Note: the PDK is modified. The flow below ran on IHP SG13G2 with a modified .lib file, in which the cells' delays, pin capacitances and power were randomly rescaled. The results are therefore not those of the original IHP SG13G2. The other PDK files (.lef, .gds, wire RC) are unchanged.

--- src/rtl/gpio_key_event_scanner.sv ---
// Purpose : synchronise and debounce NUM_KEYS raw key lines, report level and lowest-pressed code, queue press/release events.
// Latency : key_in edge -> key_state 2 sync cycles + up to STABLE_SAMPLES ticks + 1; key_state -> evt_valid about 2 cycles.
// Backpres: evt_ready stalls the event FIFO; an event arriving while it is full and not popping is dropped and sets overflow.
// Ports   : clk/rst (sync, active high); key_in raw lines; key_state/any_pressed/key_code debounced view;
//           evt_valid/evt_data/evt_ready show-ahead event stream {press, index}; evt_count FIFO fill;
//           overflow sticky drop flag, cleared by ovf_clr (set wins on a tie).
module gpio_key_event_scanner #(
    parameter int NUM_KEYS       = 13,
    parameter bit ACTIVE_LOW     = 1'b0,
    parameter int TICK_DIV       = 50000,
    parameter int STABLE_SAMPLES = 4,
    parameter int FIFO_DEPTH     = 8,
    localparam int IDX_W         = $clog2(NUM_KEYS),
    localparam int CNT_W         = $clog2(FIFO_DEPTH) + 1
) (
    input  logic                clk,
    input  logic                rst,
    input  logic [NUM_KEYS-1:0] key_in,
    output logic [NUM_KEYS-1:0] key_state,
    output logic                any_pressed,
    output logic [IDX_W-1:0]    key_code,
    output logic                evt_valid,
    output logic [IDX_W:0]      evt_data,
    input  logic                evt_ready,
    output logic [CNT_W-1:0]    evt_count,
    output logic                overflow,
    input  logic                ovf_clr
);
    localparam int PTR_W = $clog2(FIFO_DEPTH);
    localparam int TCK_W = $clog2(TICK_DIV);

    // ---------------- input synchroniser ----------------
    logic [NUM_KEYS-1:0] sync1, sync2, lvl;

    always_ff @(posedge clk) begin
        if (rst) begin
            sync1 <= '0;
            sync2 <= '0;
        end else begin
            sync1 <= key_in;
            sync2 <= sync1;
        end
    end

    // Normalise so that 1 always means pressed from here on.
    assign lvl = sync2 ^ {NUM_KEYS{ACTIVE_LOW}};

    // ---------------- debounce sample tick ----------------
    logic [TCK_W-1:0] tick_cnt;
    logic             tick;

    assign tick = (tick_cnt == TCK_W'(TICK_DIV - 1));

    always_ff @(posedge clk) begin
        if (rst)       tick_cnt <= '0;
        else if (tick) tick_cnt <= '0;
        else           tick_cnt <= tick_cnt + 1'b1;
    end

    // ---------------- per-key debounce ----------------
    logic [STABLE_SAMPLES-1:0] hist     [NUM_KEYS];
    logic [STABLE_SAMPLES-1:0] hist_nxt [NUM_KEYS];
    logic [NUM_KEYS-1:0]       rise, fall;

    // The decision uses the history including the sample taken on this
    // tick, so a level held for STABLE_SAMPLES ticks is accepted on the last.
    always_comb begin
        for (int k = 0; k < NUM_KEYS; k++) begin
            hist_nxt[k] = {hist[k][STABLE_SAMPLES-2:0], lvl[k]};
            rise[k]     = tick & (&hist_nxt[k]) & ~key_state[k];
            fall[k]     = tick & ~(|hist_nxt[k]) & key_state[k];
        end
    end

    always_ff @(posedge clk) begin
        if (rst) begin
            for (int k = 0; k < NUM_KEYS; k++) hist[k] <= '0;
            key_state <= '0;
        end else if (tick) begin
            for (int k = 0; k < NUM_KEYS; k++) hist[k] <= hist_nxt[k];
            key_state <= (key_state | rise) & ~fall;
        end
    end

    // ---------------- event serialiser ----------------
    logic [NUM_KEYS-1:0] pending;
    logic                sel_vld;
    logic [IDX_W-1:0]    sel_idx;
    logic [IDX_W:0]      push_dat;

    // Scan from the top down so the lowest set index is the last to win.
    always_comb begin
        sel_vld = 1'b0;
        sel_idx = '0;
        for (int k = NUM_KEYS - 1; k >= 0; k--) begin
            if (pending[k]) begin
                sel_vld = 1'b1;
                sel_idx = IDX_W'(k);
            end
        end
    end

    // key_state[k] already holds the new level by the time pending[k] is seen.
    assign push_dat = {key_state[sel_idx], sel_idx};

    // New changes only arrive on a tick, and TICK_DIV leaves enough cycles
    // to drain every pending bit before the next one.
    always_ff @(posedge clk) begin
        if (rst) pending <= '0;
        else     pending <= (pending & ~(sel_vld ? (NUM_KEYS'(1) << sel_idx) : '0)) | rise | fall;
    end

    // ---------------- show-ahead event FIFO ----------------
    logic [IDX_W:0]   mem [FIFO_DEPTH];
    logic [PTR_W:0]   wr_ptr, rd_ptr;
    logic             full, pop, wr_en, ovf_set;

    assign evt_count = wr_ptr - rd_ptr;
    assign evt_valid = (evt_count != '0);
    assign full      = (evt_count == CNT_W'(FIFO_DEPTH));
    assign pop       = evt_valid & evt_ready;
    // A simultaneous pop frees the slot, so a full FIFO can still accept.
    assign wr_en     = sel_vld & (~full | pop);
    assign ovf_set   = sel_vld & full & ~pop;
    assign evt_data  = evt_valid ? mem[rd_ptr[PTR_W-1:0]] : '0;

    always_ff @(posedge clk) begin
        if (wr_en) mem[wr_ptr[PTR_W-1:0]] <= push_dat;
    end

    always_ff @(posedge clk) begin
        if (rst) begin
            wr_ptr   <= '0;
            rd_ptr   <= '0;
            overflow <= 1'b0;
        end else begin
            if (wr_en)        wr_ptr   <= wr_ptr + 1'b1;
            if (pop)          rd_ptr   <= rd_ptr + 1'b1;
            if (ovf_set)      overflow <= 1'b1;
            else if (ovf_clr) overflow <= 1'b0;
        end
    end

    // ---------------- status view ----------------
    always_comb begin
        key_code = '0;
        for (int k = NUM_KEYS - 1; k >= 0; k--) begin
            if (key_state[k]) key_code = IDX_W'(k);
        end
    end

    assign any_pressed = |key_state;

endmodule
--- config.mk ---
export PLATFORM = ihp-sg13g2
export DESIGN_NAME = gpio_key_event_scanner
export DESIGN_NICKNAME = d
export VERILOG_FILES = /design/src/rtl/gpio_key_event_scanner.sv
export SDC_FILE = /design/constraint.sdc
export NUM_CORES = 1
export LEC_CHECK = 0
export ABC_AREA = 0
export BUFFER_PORTS_ARGS = -buffer_cell sg13g2_buf_2
export CAP_MARGIN = 30
export CORE_MARGIN = 20
export CORE_UTILIZATION = 61
export CTS_BUF_LIST = sg13g2_buf_8
export CTS_CLUSTER_DIAMETER = 40
export DETAILED_ROUTE_END_ITERATION = 12
export LIB_FILES = /design/modified/sg13g2_stdcell_typ_1p20V_25C.lib
export PLACE_DENSITY = 0.8
export RECOVER_POWER = 100
export SLEW_MARGIN = 0
export SYNTH_ARGS = -nofsm -noshare
export SYNTH_HDL_FRONTEND = slang
export SYNTH_SLANG_ARGS = --single-unit
--- constraint.sdc ---
create_clock -name clk -period 1.7 [get_ports clk]
set_input_delay 0.085 -clock clk [delete_from_list [all_inputs] [get_ports clk]]
set_output_delay 0.085 -clock clk [all_outputs]
set_load 0.005 [all_outputs]
--- ihp-sg13g2_excerpts/config.mk ---
# From ihp-sg13g2/config.mk (excerpt)
# A value set with ?= is a default, which the design's own settings replace.
export DONT_USE_CELLS += \
sg13g2_lgcp_1 \
sg13g2_sighold \
sg13g2_slgcp_1 \
sg13g2_dfrbp_2
export CORE_MARGIN ?= 17.5
export PLACE_DENSITY ?= 0.65
export MIN_ROUTING_LAYER    ?= Metal2
export MAX_ROUTING_LAYER    ?= Metal5
--- ihp-sg13g2_excerpts/tech.lef ---
# From ihp-sg13g2/lef/sg13g2_tech.lef (excerpt)
LAYER Metal1
  TYPE ROUTING ;
  DIRECTION HORIZONTAL ;
  PITCH 0.42 ;
  WIDTH 0.16 ;
END Metal1
LAYER Metal2
  TYPE ROUTING ;
  DIRECTION VERTICAL ;
  PITCH 0.48 ;
  WIDTH 0.20 ;
END Metal2
LAYER Metal3
  TYPE ROUTING ;
  DIRECTION HORIZONTAL ;
  PITCH 0.42 ;
  WIDTH 0.20 ;
END Metal3
LAYER Metal4
  TYPE ROUTING ;
  DIRECTION VERTICAL ;
  PITCH 0.48 ;
  WIDTH 0.20 ;
END Metal4
LAYER Metal5
  TYPE ROUTING ;
  DIRECTION HORIZONTAL ;
  PITCH 0.42 ;
  WIDTH 0.20 ;
END Metal5
# From ihp-sg13g2/lef/sg13g2_stdcell.lef (excerpt)
SITE CoreSite
  CLASS CORE ;
  SIZE 0.48 BY 3.78 ;
END CoreSite
--- ihp-sg13g2_excerpts/setRC.tcl ---
# From ihp-sg13g2/setRC.tcl (excerpt)
# kohm/um and pF/um, for estimates until the routed wires are extracted.
set_layer_rc -layer Metal2 -resistance 2.53519E-03 -capacitance 1.69121E-04
set_layer_rc -layer Metal3 -resistance 1.54329E-03 -capacitance 1.82832E-04
set_layer_rc -layer Metal4 -resistance 6.31424E-04 -capacitance 1.66454E-04
set_layer_rc -layer Metal5 -resistance 6.84051E-04 -capacitance 8.57431E-05
set_wire_rc -signal -resistance 2.07259E-03 -capacitance 1.73072E-04
set_wire_rc -clock -resistance 2.48603E-03 -capacitance 1.44812E-04
--- ihp-sg13g2_excerpts/modified/cells.lib ---
/* modified .lib (not the original values) */
/* Excerpt of the modified library that the flow read. It holds, for a selection of cell families,
   the type with the most instances after synthesis. It also covers part of the worst setup path
   after synthesis. Some of that path's arcs have their delay table, with only the index points near
   the path's slews and loads. Of an arc's conditions, only those that set its delay on the path are
   kept. The other tables are samples, cut to their first index points. Everything else is left out.
   */
/* /design/modified/sg13g2_stdcell_typ_1p20V_25C.lib (modified) */
library (sg13g2_stdcell_typ_1p20V_25C) {
  delay_model : table_lookup;
  capacitive_load_unit (1,pf);
  leakage_power_unit : "1pW";
  time_unit : "1ns";
  voltage_unit : "1V";
  nom_voltage : 1.2;
  power_lut_template (POWER_7x7ds1) {
    variable_1 : input_transition_time;
    variable_2 : total_output_net_capacitance;
  }
  lu_table_template (TIMING_DELAY_7x7ds1) {
    variable_1 : input_net_transition;
    variable_2 : total_output_net_capacitance;
  }
  power_lut_template (passive_POWER_7x1ds1) {
    variable_1 : input_transition_time;
  }
  cell (sg13g2_a21oi_1) {
    area : 9.072;
    cell_leakage_power : 51.5147;
    pin (Y) {
      direction : "output";
      function : "!((A1*A2)+B1)";
      max_capacitance : 0.3;
      timing () {
        related_pin : "A1";
        timing_sense : negative_unate;
        timing_type : combinational;
        cell_rise (TIMING_DELAY_7x7ds1) {
          index_1 ("0.0186, 0.0966, 0.174");
          index_2 ("0.001, 0.0234");
          values ( \
            "0.0426883, 0.16262", \
            "0.0661095, 0.192157", \
            "0.0789303, 0.216991" \
          );
        }
      }
    }
    pin (A1) {
      direction : "input";
      capacitance : 0.00394824;
      rise_capacitance : 0.00391156;
      fall_capacitance : 0.00398492;
    }
    pin (A2) {
      direction : "input";
      capacitance : 0.00399483;
      rise_capacitance : 0.00405552;
      fall_capacitance : 0.00393414;
    }
    pin (B1) {
      direction : "input";
      capacitance : 0.00377056;
      rise_capacitance : 0.00386293;
      fall_capacitance : 0.0036782;
    }
  }
  cell (sg13g2_and2_1) {
    area : 9.072;
    cell_leakage_power : 101.831;
    pin (X) {
      direction : "output";
      function : "(A*B)";
      max_capacitance : 0.3;
    }
    pin (A) {
      direction : "input";
      capacitance : 0.00279682;
      rise_capacitance : 0.00279881;
      fall_capacitance : 0.00279481;
    }
    pin (B) {
      direction : "input";
      capacitance : 0.00278973;
      rise_capacitance : 0.00284845;
      fall_capacitance : 0.00273101;
    }
  }
  cell (sg13g2_and2_2) {
    area : 10.8864;
    pin (X) {
      direction : "output";
      function : "(A*B)";
      max_capacitance : 0.6;
      timing () {
        related_pin : "B";
        timing_sense : positive_unate;
        timing_type : combinational;
        cell_rise (TIMING_DELAY_7x7ds1) {
          index_1 ("0.0966, 0.174, 0.3294");
          index_2 ("0.001, 0.0468, 0.078");
          values ( \
            "0.106788, 0.17669, 0.215923", \
            "0.128701, 0.200165, 0.239443", \
            "0.161648, 0.236397, 0.27563" \
          );
        }
      }
    }
    pin (A) {
      direction : "input";
      capacitance : 0.0027925;
      rise_capacitance : 0.0027969;
      fall_capacitance : 0.00278809;
    }
    pin (B) {
      direction : "input";
      capacitance : 0.00280854;
      rise_capacitance : 0.00287255;
      fall_capacitance : 0.00274453;
    }
  }
  cell (sg13g2_buf_1) {
    area : 7.2576;
    cell_leakage_power : 57.3648;
    pin (X) {
      direction : "output";
      function : "A";
      max_capacitance : 0.3;
    }
    pin (A) {
      direction : "input";
      capacitance : 0.00217285;
      rise_capacitance : 0.00220102;
      fall_capacitance : 0.00214469;
    }
  }
  cell (sg13g2_buf_8) {
    area : 23.5872;
    pin (X) {
      direction : "output";
      function : "A";
      max_capacitance : 2.4;
      timing () {
        related_pin : "A";
        timing_sense : positive_unate;
        timing_type : combinational;
        cell_rise (TIMING_DELAY_7x7ds1) {
          index_1 ("0.0186, 0.0966");
          index_2 ("0.001, 0.1872");
          values ( \
            "0.0541943, 0.12485", \
            "0.0908681, 0.162664" \
          );
        }
      }
    }
    pin (A) {
      direction : "input";
      capacitance : 0.00822315;
      rise_capacitance : 0.0083605;
      fall_capacitance : 0.00808581;
    }
  }
  cell (sg13g2_dfrbpq_1) {
    area : 48.9888;
    cell_leakage_power : 183.786;
    pin (Q) {
      direction : "output";
      function : "IQ";
      max_capacitance : 0.3;
      timing () {
        related_pin : "CLK";
        timing_sense : non_unate;
        timing_type : rising_edge;
        cell_rise (TIMING_DELAY_7x7ds1) {
          index_1 ("0.0186, 0.0966, 0.174");
          index_2 ("0.001, 0.0234");
          values ( \
            "0.12036, 0.170598", \
            "0.14929, 0.199971", \
            "0.169055, 0.219643" \
          );
        }
      }
    }
    pin (CLK) {
      direction : "input";
      capacitance : 0.00357289;
      rise_capacitance : 0.00383046;
      fall_capacitance : 0.00327238;
      internal_power () {
        rise_power (passive_POWER_7x1ds1) {
          index_1 ("0.0186, 0.0966, 0.174");
          values ( \
            "0.00839557, 0.00810198, 0.00812204" \
          );
        }
      }
    }
    pin (D) {
      direction : "input";
      capacitance : 0.00183131;
      rise_capacitance : 0.00181829;
      fall_capacitance : 0.00184434;
    }
    pin (RESET_B) {
      direction : "input";
      capacitance : 0.00656179;
      rise_capacitance : 0.0065746;
      fall_capacitance : 0.00655111;
    }
    ff (IQ,IQN) {
      clear : "RESET_B'";
      clocked_on : "CLK";
      next_state : "D";
    }
  }
  cell (sg13g2_inv_1) {
    area : 5.4432;
    cell_leakage_power : 50.4026;
    pin (Y) {
      direction : "output";
      function : "!(A)";
      max_capacitance : 0.3;
      timing () {
        related_pin : "A";
        timing_sense : negative_unate;
        timing_type : combinational;
        cell_rise (TIMING_DELAY_7x7ds1) {
          index_1 ("0.0186, 0.0966");
          index_2 ("0.001, 0.0234, 0.039");
          values ( \
            "0.0164518, 0.0679175, 0.10251", \
            "0.0318667, 0.101903, 0.137874" \
          );
        }
      }
    }
    pin (A) {
      direction : "input";
      capacitance : 0.00349829;
      rise_capacitance : 0.00356142;
      fall_capacitance : 0.00343517;
    }
  }
  cell (sg13g2_mux2_1) {
    area : 18.144;
    cell_leakage_power : 169.974;
    pin (X) {
      direction : "output";
      function : "(!S*A0)+(S*A1)";
      max_capacitance : 0.3;
      timing () {
        related_pin : "A0";
        timing_sense : positive_unate;
        timing_type : combinational;
        cell_rise (TIMING_DELAY_7x7ds1) {
          index_1 ("0.0186, 0.0966, 0.174");
          index_2 ("0.001, 0.0234");
          values ( \
            "0.0762072, 0.144328", \
            "0.110464, 0.178905", \
            "0.133775, 0.203078" \
          );
        }
      }
      internal_power () {
        related_pin : "S";
        rise_power (POWER_7x7ds1) {
          index_1 ("0.0186, 0.0966");
          index_2 ("0.001, 0.0234, 0.039");
          values ( \
            "0.00780602, 0.00813334, 0.00815699", \
            "0.00772747, 0.00803819, 0.00808841" \
          );
        }
      }
    }
    pin (A0) {
      direction : "input";
      capacitance : 0.0025303;
      rise_capacitance : 0.00256894;
      fall_capacitance : 0.00249165;
    }
    pin (A1) {
      direction : "input";
      capacitance : 0.002625;
      rise_capacitance : 0.00266348;
      fall_capacitance : 0.00258651;
    }
    pin (S) {
      direction : "input";
      capacitance : 0.00459578;
      rise_capacitance : 0.0046379;
      fall_capacitance : 0.00455367;
    }
  }
  cell (sg13g2_nand2_1) {
    area : 7.2576;
    cell_leakage_power : 55.247;
    pin (Y) {
      direction : "output";
      function : "!(A*B)";
      max_capacitance : 0.3;
      internal_power () {
        related_pin : "B";
        rise_power (POWER_7x7ds1) {
          index_1 ("0.0186, 0.0966, 0.174");
          index_2 ("0.001, 0.0234");
          values ( \
            "0.00249359, 0.0026822", \
            "0.00229858, 0.00250818", \
            "0.0024473, 0.00242935" \
          );
        }
      }
    }
    pin (A) {
      direction : "input";
      capacitance : 0.00375171;
      rise_capacitance : 0.00380593;
      fall_capacitance : 0.00369749;
    }
    pin (B) {
      direction : "input";
      capacitance : 0.00387156;
      rise_capacitance : 0.00402484;
      fall_capacitance : 0.00371826;
    }
  }
  cell (sg13g2_nand3_1) {
    area : 9.072;
    pin (Y) {
      direction : "output";
      function : "!(A*B*C)";
      max_capacitance : 0.3;
      timing () {
        related_pin : "C";
        timing_sense : negative_unate;
        timing_type : combinational;
        cell_fall (TIMING_DELAY_7x7ds1) {
          index_1 ("0.0186, 0.0966");
          index_2 ("0.001, 0.0234, 0.039");
          values ( \
            "0.0411488, 0.138609, 0.205519", \
            "0.0596829, 0.161109, 0.228378" \
          );
        }
      }
    }
    pin (A) {
      direction : "input";
      capacitance : 0.0037437;
      rise_capacitance : 0.00379046;
      fall_capacitance : 0.00369694;
    }
    pin (B) {
      direction : "input";
      capacitance : 0.00391234;
      rise_capacitance : 0.00404938;
      fall_capacitance : 0.00377529;
    }
    pin (C) {
      direction : "input";
      capacitance : 0.00387292;
      rise_capacitance : 0.00403033;
      fall_capacitance : 0.00371552;
    }
  }
  cell (sg13g2_nor2_1) {
    area : 7.2576;
    cell_leakage_power : 33.1694;
    pin (Y) {
      direction : "output";
      function : "!(A+B)";
      max_capacitance : 0.3;
    }
    pin (A) {
      direction : "input";
      capacitance : 0.00346638;
      rise_capacitance : 0.00343389;
      fall_capacitance : 0.00349887;
    }
    pin (B) {
      direction : "input";
      capacitance : 0.00332773;
      rise_capacitance : 0.00341176;
      fall_capacitance : 0.00324369;
    }
  }
  cell (sg13g2_nor4_2) {
    area : 21.7728;
    pin (Y) {
      direction : "output";
      function : "!(A+B+C+D)";
      max_capacitance : 0.6;
      timing () {
        related_pin : "D";
        timing_sense : negative_unate;
        timing_type : combinational;
        cell_rise (TIMING_DELAY_7x7ds1) {
          index_1 ("0.0186, 0.0966, 0.174");
          index_2 ("0.001, 0.0468");
          values ( \
            "0.0579073, 0.31612", \
            "0.0804796, 0.339944", \
            "0.0971013, 0.365337" \
          );
        }
      }
    }
    pin (A) {
      direction : "input";
      capacitance : 0.00656512;
      rise_capacitance : 0.00648928;
      fall_capacitance : 0.00664096;
    }
    pin (B) {
      direction : "input";
      capacitance : 0.00651756;
      rise_capacitance : 0.00649778;
      fall_capacitance : 0.00653733;
    }
    pin (C) {
      direction : "input";
      capacitance : 0.00646615;
      rise_capacitance : 0.00649817;
      fall_capacitance : 0.00643413;
    }
    pin (D) {
      direction : "input";
      capacitance : 0.00630873;
      rise_capacitance : 0.0065193;
      fall_capacitance : 0.00609816;
    }
  }
  cell (sg13g2_o21ai_1) {
    area : 9.072;
    cell_leakage_power : 63.32;
    pin (Y) {
      direction : "output";
      function : "!((A1+A2)*B1)";
      max_capacitance : 0.3;
      timing () {
        related_pin : "A1";
        timing_sense : negative_unate;
        timing_type : combinational;
        cell_rise (TIMING_DELAY_7x7ds1) {
          index_1 ("0.0186, 0.0966");
          index_2 ("0.001, 0.0234, 0.039");
          values ( \
            "0.0394365, 0.13194, 0.195281", \
            "0.0562555, 0.151059, 0.214566" \
          );
        }
      }
    }
    pin (A1) {
      direction : "input";
      capacitance : 0.00451788;
      rise_capacitance : 0.004642;
      fall_capacitance : 0.00439375;
    }
    pin (A2) {
      direction : "input";
      capacitance : 0.0044764;
      rise_capacitance : 0.0047269;
      fall_capacitance : 0.0042259;
    }
    pin (B1) {
      direction : "input";
      capacitance : 0.0043009;
      rise_capacitance : 0.00442149;
      fall_capacitance : 0.00418032;
    }
  }
  cell (sg13g2_or2_1) {
    area : 9.072;
    cell_leakage_power : 75.8307;
    pin (X) {
      direction : "output";
      function : "(A+B)";
      max_capacitance : 0.3;
      timing () {
        related_pin : "A";
        timing_sense : positive_unate;
        timing_type : combinational;
        cell_rise (TIMING_DELAY_7x7ds1) {
          index_1 ("0.0186, 0.0966");
          index_2 ("0.001, 0.0234, 0.039");
          values ( \
            "0.0529847, 0.115001, 0.155828", \
            "0.0879186, 0.150426, 0.191303" \
          );
        }
      }
    }
    pin (A) {
      direction : "input";
      capacitance : 0.00237;
      rise_capacitance : 0.00236093;
      fall_capacitance : 0.00237906;
    }
    pin (B) {
      direction : "input";
      capacitance : 0.00220524;
      rise_capacitance : 0.002255;
      fall_capacitance : 0.00215546;
    }
  }
  cell (sg13g2_tiehi) {
    area : 7.2576;
    cell_leakage_power : 42.9689;
    pin (L_HI) {
      direction : "output";
      function : "1";
    }
  }
  cell (sg13g2_xnor2_1) {
    area : 14.5152;
    cell_leakage_power : 101.279;
    pin (Y) {
      direction : "output";
      function : "!(A^B)";
      max_capacitance : 0.3;
    }
    pin (A) {
      direction : "input";
      capacitance : 0.00674615;
      rise_capacitance : 0.00678598;
      fall_capacitance : 0.00670632;
    }
    pin (B) {
      direction : "input";
      capacitance : 0.00610597;
      rise_capacitance : 0.00613153;
      fall_capacitance : 0.00608041;
    }
  }
  cell (sg13g2_xor2_1) {
    area : 14.5152;
    pin (X) {
      direction : "output";
      function : "(A^B)";
      max_capacitance : 0.3;
      timing () {
        related_pin : "B";
        timing_sense : positive_unate;
        timing_type : combinational;
        when : "!A";
        cell_fall (TIMING_DELAY_7x7ds1) {
          index_1 ("0.0186, 0.0966, 0.174");
          index_2 ("0.001, 0.0234");
          values ( \
            "0.0817741, 0.143295", \
            "0.1133, 0.176279", \
            "0.134767, 0.199332" \
          );
        }
      }
    }
    pin (A) {
      direction : "input";
      capacitance : 0.00689432;
      rise_capacitance : 0.00697638;
      fall_capacitance : 0.00681226;
    }
    pin (B) {
      direction : "input";
      capacitance : 0.00616273;
      rise_capacitance : 0.00626012;
      fall_capacitance : 0.00606534;
    }
  }
}
Results with the modified .lib:
**Use of the excerpt's cells after synthesis**

Instances and area:

| cell type | number | area of all instances (um2) |
|---|---|---|
| dfrbpq_1 | 159 | 7789.2 |
| nand2_1 | 98 | 711.2 |
| a21oi_1 | 76 | 689.5 |
| nor2_1 | 61 | 442.7 |
| mux2_1 | 39 | 707.6 |
| buf_1 | 35 | 254.0 |
| o21ai_1 | 26 | 235.9 |
| inv_1 | 16 | 87.1 |
| xnor2_1 | 14 | 203.2 |
| nand3_1 | 14 | 127.0 |
| buf_8 | 13 | 306.6 |
| xor2_1 | 13 | 188.7 |
| and2_1 | 12 | 108.9 |
| or2_1 | 7 | 63.5 |
| nor4_2 | 6 | 130.6 |
| and2_2 | 1 | 10.9 |
| tiehi | 1 | 7.3 |
| other types (26) | 190 | 2360.3 |
| all cells | 781 | 14424.3 |

**Cell delays on the worst setup path before layout**

OpenSTA, ideal clock, no wires.

- Kind: reg-to-reg
- Clock arrival at the launching flip-flop: 0.0000 ns

Arcs:

| cell type | pins | transitions | slew at the input (ns) | fanout | load capacitance (pF) | arc delay (ns) |
|---|---|---|---|---|---|---|
| dfrbpq_1 | CLK -> Q | rise -> rise | 0.0000 | 1 | 0.0084 | 0.1299 |
| buf_8 | A -> X | rise -> rise | 0.0350 | 5 | 0.0210 | 0.0695 |
| and4_1 | B -> X | rise -> rise | 0.0240 | 1 | 0.0084 | 0.1397 |
| buf_8 | A -> X | rise -> rise | 0.0528 | 4 | 0.0170 | 0.0764 |
| and3_1 | C -> X | rise -> rise | 0.0230 | 1 | 0.0084 | 0.1151 |
| buf_8 | A -> X | rise -> rise | 0.0472 | 4 | 0.0182 | 0.0742 |
| nand3_1 | C -> Y | rise -> fall | 0.0233 | 4 | 0.0186 | 0.1191 |
| nor4_2 | D -> Y | fall -> rise | 0.1267 | 2 | 0.0090 | 0.1329 |
| and2_2 | B -> X | rise -> rise | 0.1370 | 3 | 0.0142 | 0.1386 |
| nand3_1 | C -> Y | rise -> fall | 0.0440 | 1 | 0.0061 | 0.0695 |
| xor2_1 | B -> X | fall -> fall | 0.0580 | 1 | 0.0062 | 0.1122 |
| nor2_2 | B -> Y | fall -> rise | 0.0633 | 1 | 0.0018 | 0.0424 |

- Data arrival time: 1.2197 ns
- Data required time: 1.6079 ns
- Path slack: 0.3882 ns

Results with the modified .lib:
==> flow_summary.toml <==
[route]
viasPerCell = 5.78
drt-wirelength-per-cell_um = 23.4
drtIter0Drc = 422
firstDrtPassIters = 4
drcViolationCount = 0
wl_um = 24200
vias = 5989
antenna_left = 0

[floorplan]
rows = 39
die_area_sq_um = 37500
num_tap_cells = 0
initial_utilization_pct = 63.7
die_w_um = 194
pin_count = 46
fp.dieH_um = 194
core_sq_um = 22600

[worst_setup_path]
path_class = "reg -> reg"
endpoint_kind = "flop"
critPathArrivalTime_ns = 1.74
ff2ff_setup_slack_ns = 0.16
critPathRequiredTime_ns = 1.90
critPathLaunchType = "flop"
critPathMaxFanout = 5

[place]
dp.cells = 973
gp_congestion = 0.503
io_buffers = 45
placed_area_sq_um = 15600
dp.final_hpwl_um = 18000
dp_slack_ns = 0.190

[final_layout]
stdcell_area_sq_um = 16800
diodes = 0
areaGrowthSynthToFinish_pct = 16.8
post-route-util_pct = 74.4
nNetsFinal = 1054
finalNonFillerCells = 1036
drive_above_1_share_pct = 7.82

[synthesis]
syn_area_sq_um = 14400
ys_seq_area_share_pct = 54.0
syn_avg_cell_area_sq_um = 18.5
yosysUniqueCellTypes = 43
synth_top_flop_cell = "dfrbpq_1"
yosys.area.top_type = "dfrbpq_1"
yosys.area.top_type_share_pct = 54.0
yosysMostFrequentCell = "dfrbpq_1"
synth_common_cells = "dfrbpq_1 (159), nand2_1 (98), a21oi_1 (76)"
synth-warning-count = 2
synthCells = 781
synth.area.top_cells = "dfrbpq_1 (54%), nand2_1 (4.9%), mux2_1 (4.9%)"
synth-seq-cells = 159

[clock_tree]
numCtsBuffers = 49
cts_buffer_depth = 3
path_clk_slew_ns = 0.03
cts_tree = "built"
clk_latency_ns = 0.29
cts_sinks = 159
cts_root_buf = "buf_8"
htree_levels = 5

[global_routing]
grt_antenna_before_repair = 0
grt_first_pass_wirelength_um = 39800
grt_pass1_vias = 6255
grt_overflow = 0
grt_util_all_layers_pct = 9.13
grt_max_degree = 17

[sta]
period_minus_slack_ns = 1.54
skew_ns = 0.00468
tightest_slew_ns = 0.422
report.final.setup_viol = 0
tns_ns = 0
hold_viol = 0
drv_fanout = 1
slew_violations = 0
finalWorstSetupSlack_ns = 0.159
whs_ns = 0.0593
period_share_pct = 90.7
rsz0062_at_grt = "no"
timing.fmax_mhz = 649
maxSlewHeadroom_pct = 83.2

[pwr]
p_per_area_nw_per_um2 = 462
finalPower_mw = 7.79
ir_drop_mv = 24.6
power_leakage_nw = 285

[run_status]
violations = "fanout limit"
run_status = "complete, but fails checks"

[hold_path]
hp-class = "in -> reg"

[job]
max-cap-violations = 0
==> routing by layer <==
layer,GRT usage [%],share of wire (%),wire length (um),vias to the layer above
Metal1,-,-,-,3168
Metal3,12.8,39,9440,145
Metal4,0.586,4.2,1010,0
Metal5,0,0,0,-
Metal2,24.5,57,13800,2676
==> cell usage in the layout (no fill, tap or decap), types with 9 or more instances in the layout <==
master / netlist / layout
mux4_1: 10 / 10
and2_1: 12 / 13
buf_2: 10 / 15
xor2_1: 13 / 13
xnor2_1: 14 / 14
nor4_1: 17 / 20
nand3_1: 14 / 14
nand2b_1: 8 / 9
nand4_1: 21 / 21
dfrbpq_1: 159 / 159
tiehi: 1 / 159
nand2_1: 98 / 99
nor3_1: 20 / 20
buf_1: 35 / 87
o21ai_1: 26 / 26
inv_1: 16 / 17
mux2_1: 39 / 39
buf_8: 13 / 50
nor2_1: 61 / 62
dlygate4sd3_1: 0 / 13
a21oi_1: 76 / 77
nor2b_1: 43 / 43
==> path summary, 6_finish.rpt <==
kind | startpoint | to | cells after the start
worst max register to register | rd_ptr[0] | mem[1][0] | 8
worst min-delay path | ovf_clr | overflow | 4
worst max-delay path | rd_ptr[0] | mem[1][0] | 8
worst min register to register | sync1[12] | lvl[12] | 1
==> registers in the layout, summed over array words and instances (netlist names), named ones only <==
name and cells:
mem 40, hist 39, wr_ptr 4, rd_ptr 4, pending 13, tick_cnt 16, overflow 1, key_state 13
sync1 13, lvl 13
==> cells by family after synthesis <==
logic type,share of synthesized area [%]
other cells,0.0503
xor+xnor,2.72
buf+inv,6.59
mux,7.55
simple gates,20.6
compound gates,8.53
flops,54.0
==> layout make-up <==
cell class | instances | area [sq um]
multi-input combinational | 533 | 5620
fill | 1010 | 5800
clock buffer | 49 | 1160
timing repair buffer | 116 | 1000
tie | 159 | 1150
clock inverter | 1 | 5.44
inverter | 19 | 109
sequential | 159 | 7790
==> what timing repair did <==
item | 4_1_cts | 5_1_grt
hold buffers | 13 | 0
gates resized for setup | 0 | 0
endpoints found under the hold margin | 13 | 0
setup buffers | 0 | 0
==> worst max-delay path, stage by stage, from the launching register on <==
cell,delay [ns]
dfrbpq_1,0.18
nor2b_2,0.11
a21oi_2,0.11
a21oi_1,0.11
or3_2,0.20
nand3_1,0.08
and2_1,0.16
nand4_1,0.29
mux2_1,0.20
==> where the power goes <==
part / switching (mW) / total (mW) / internal (mW)
combinational: 0.321 / 0.724 / 0.403
sequential: 0.0971 / 4.09 / 3.99
clock: 1.20 / 2.98 / 1.77
total: 1.62 / 7.79 / 6.17
No activity file was read; power rests on OpenSTA's default activity.
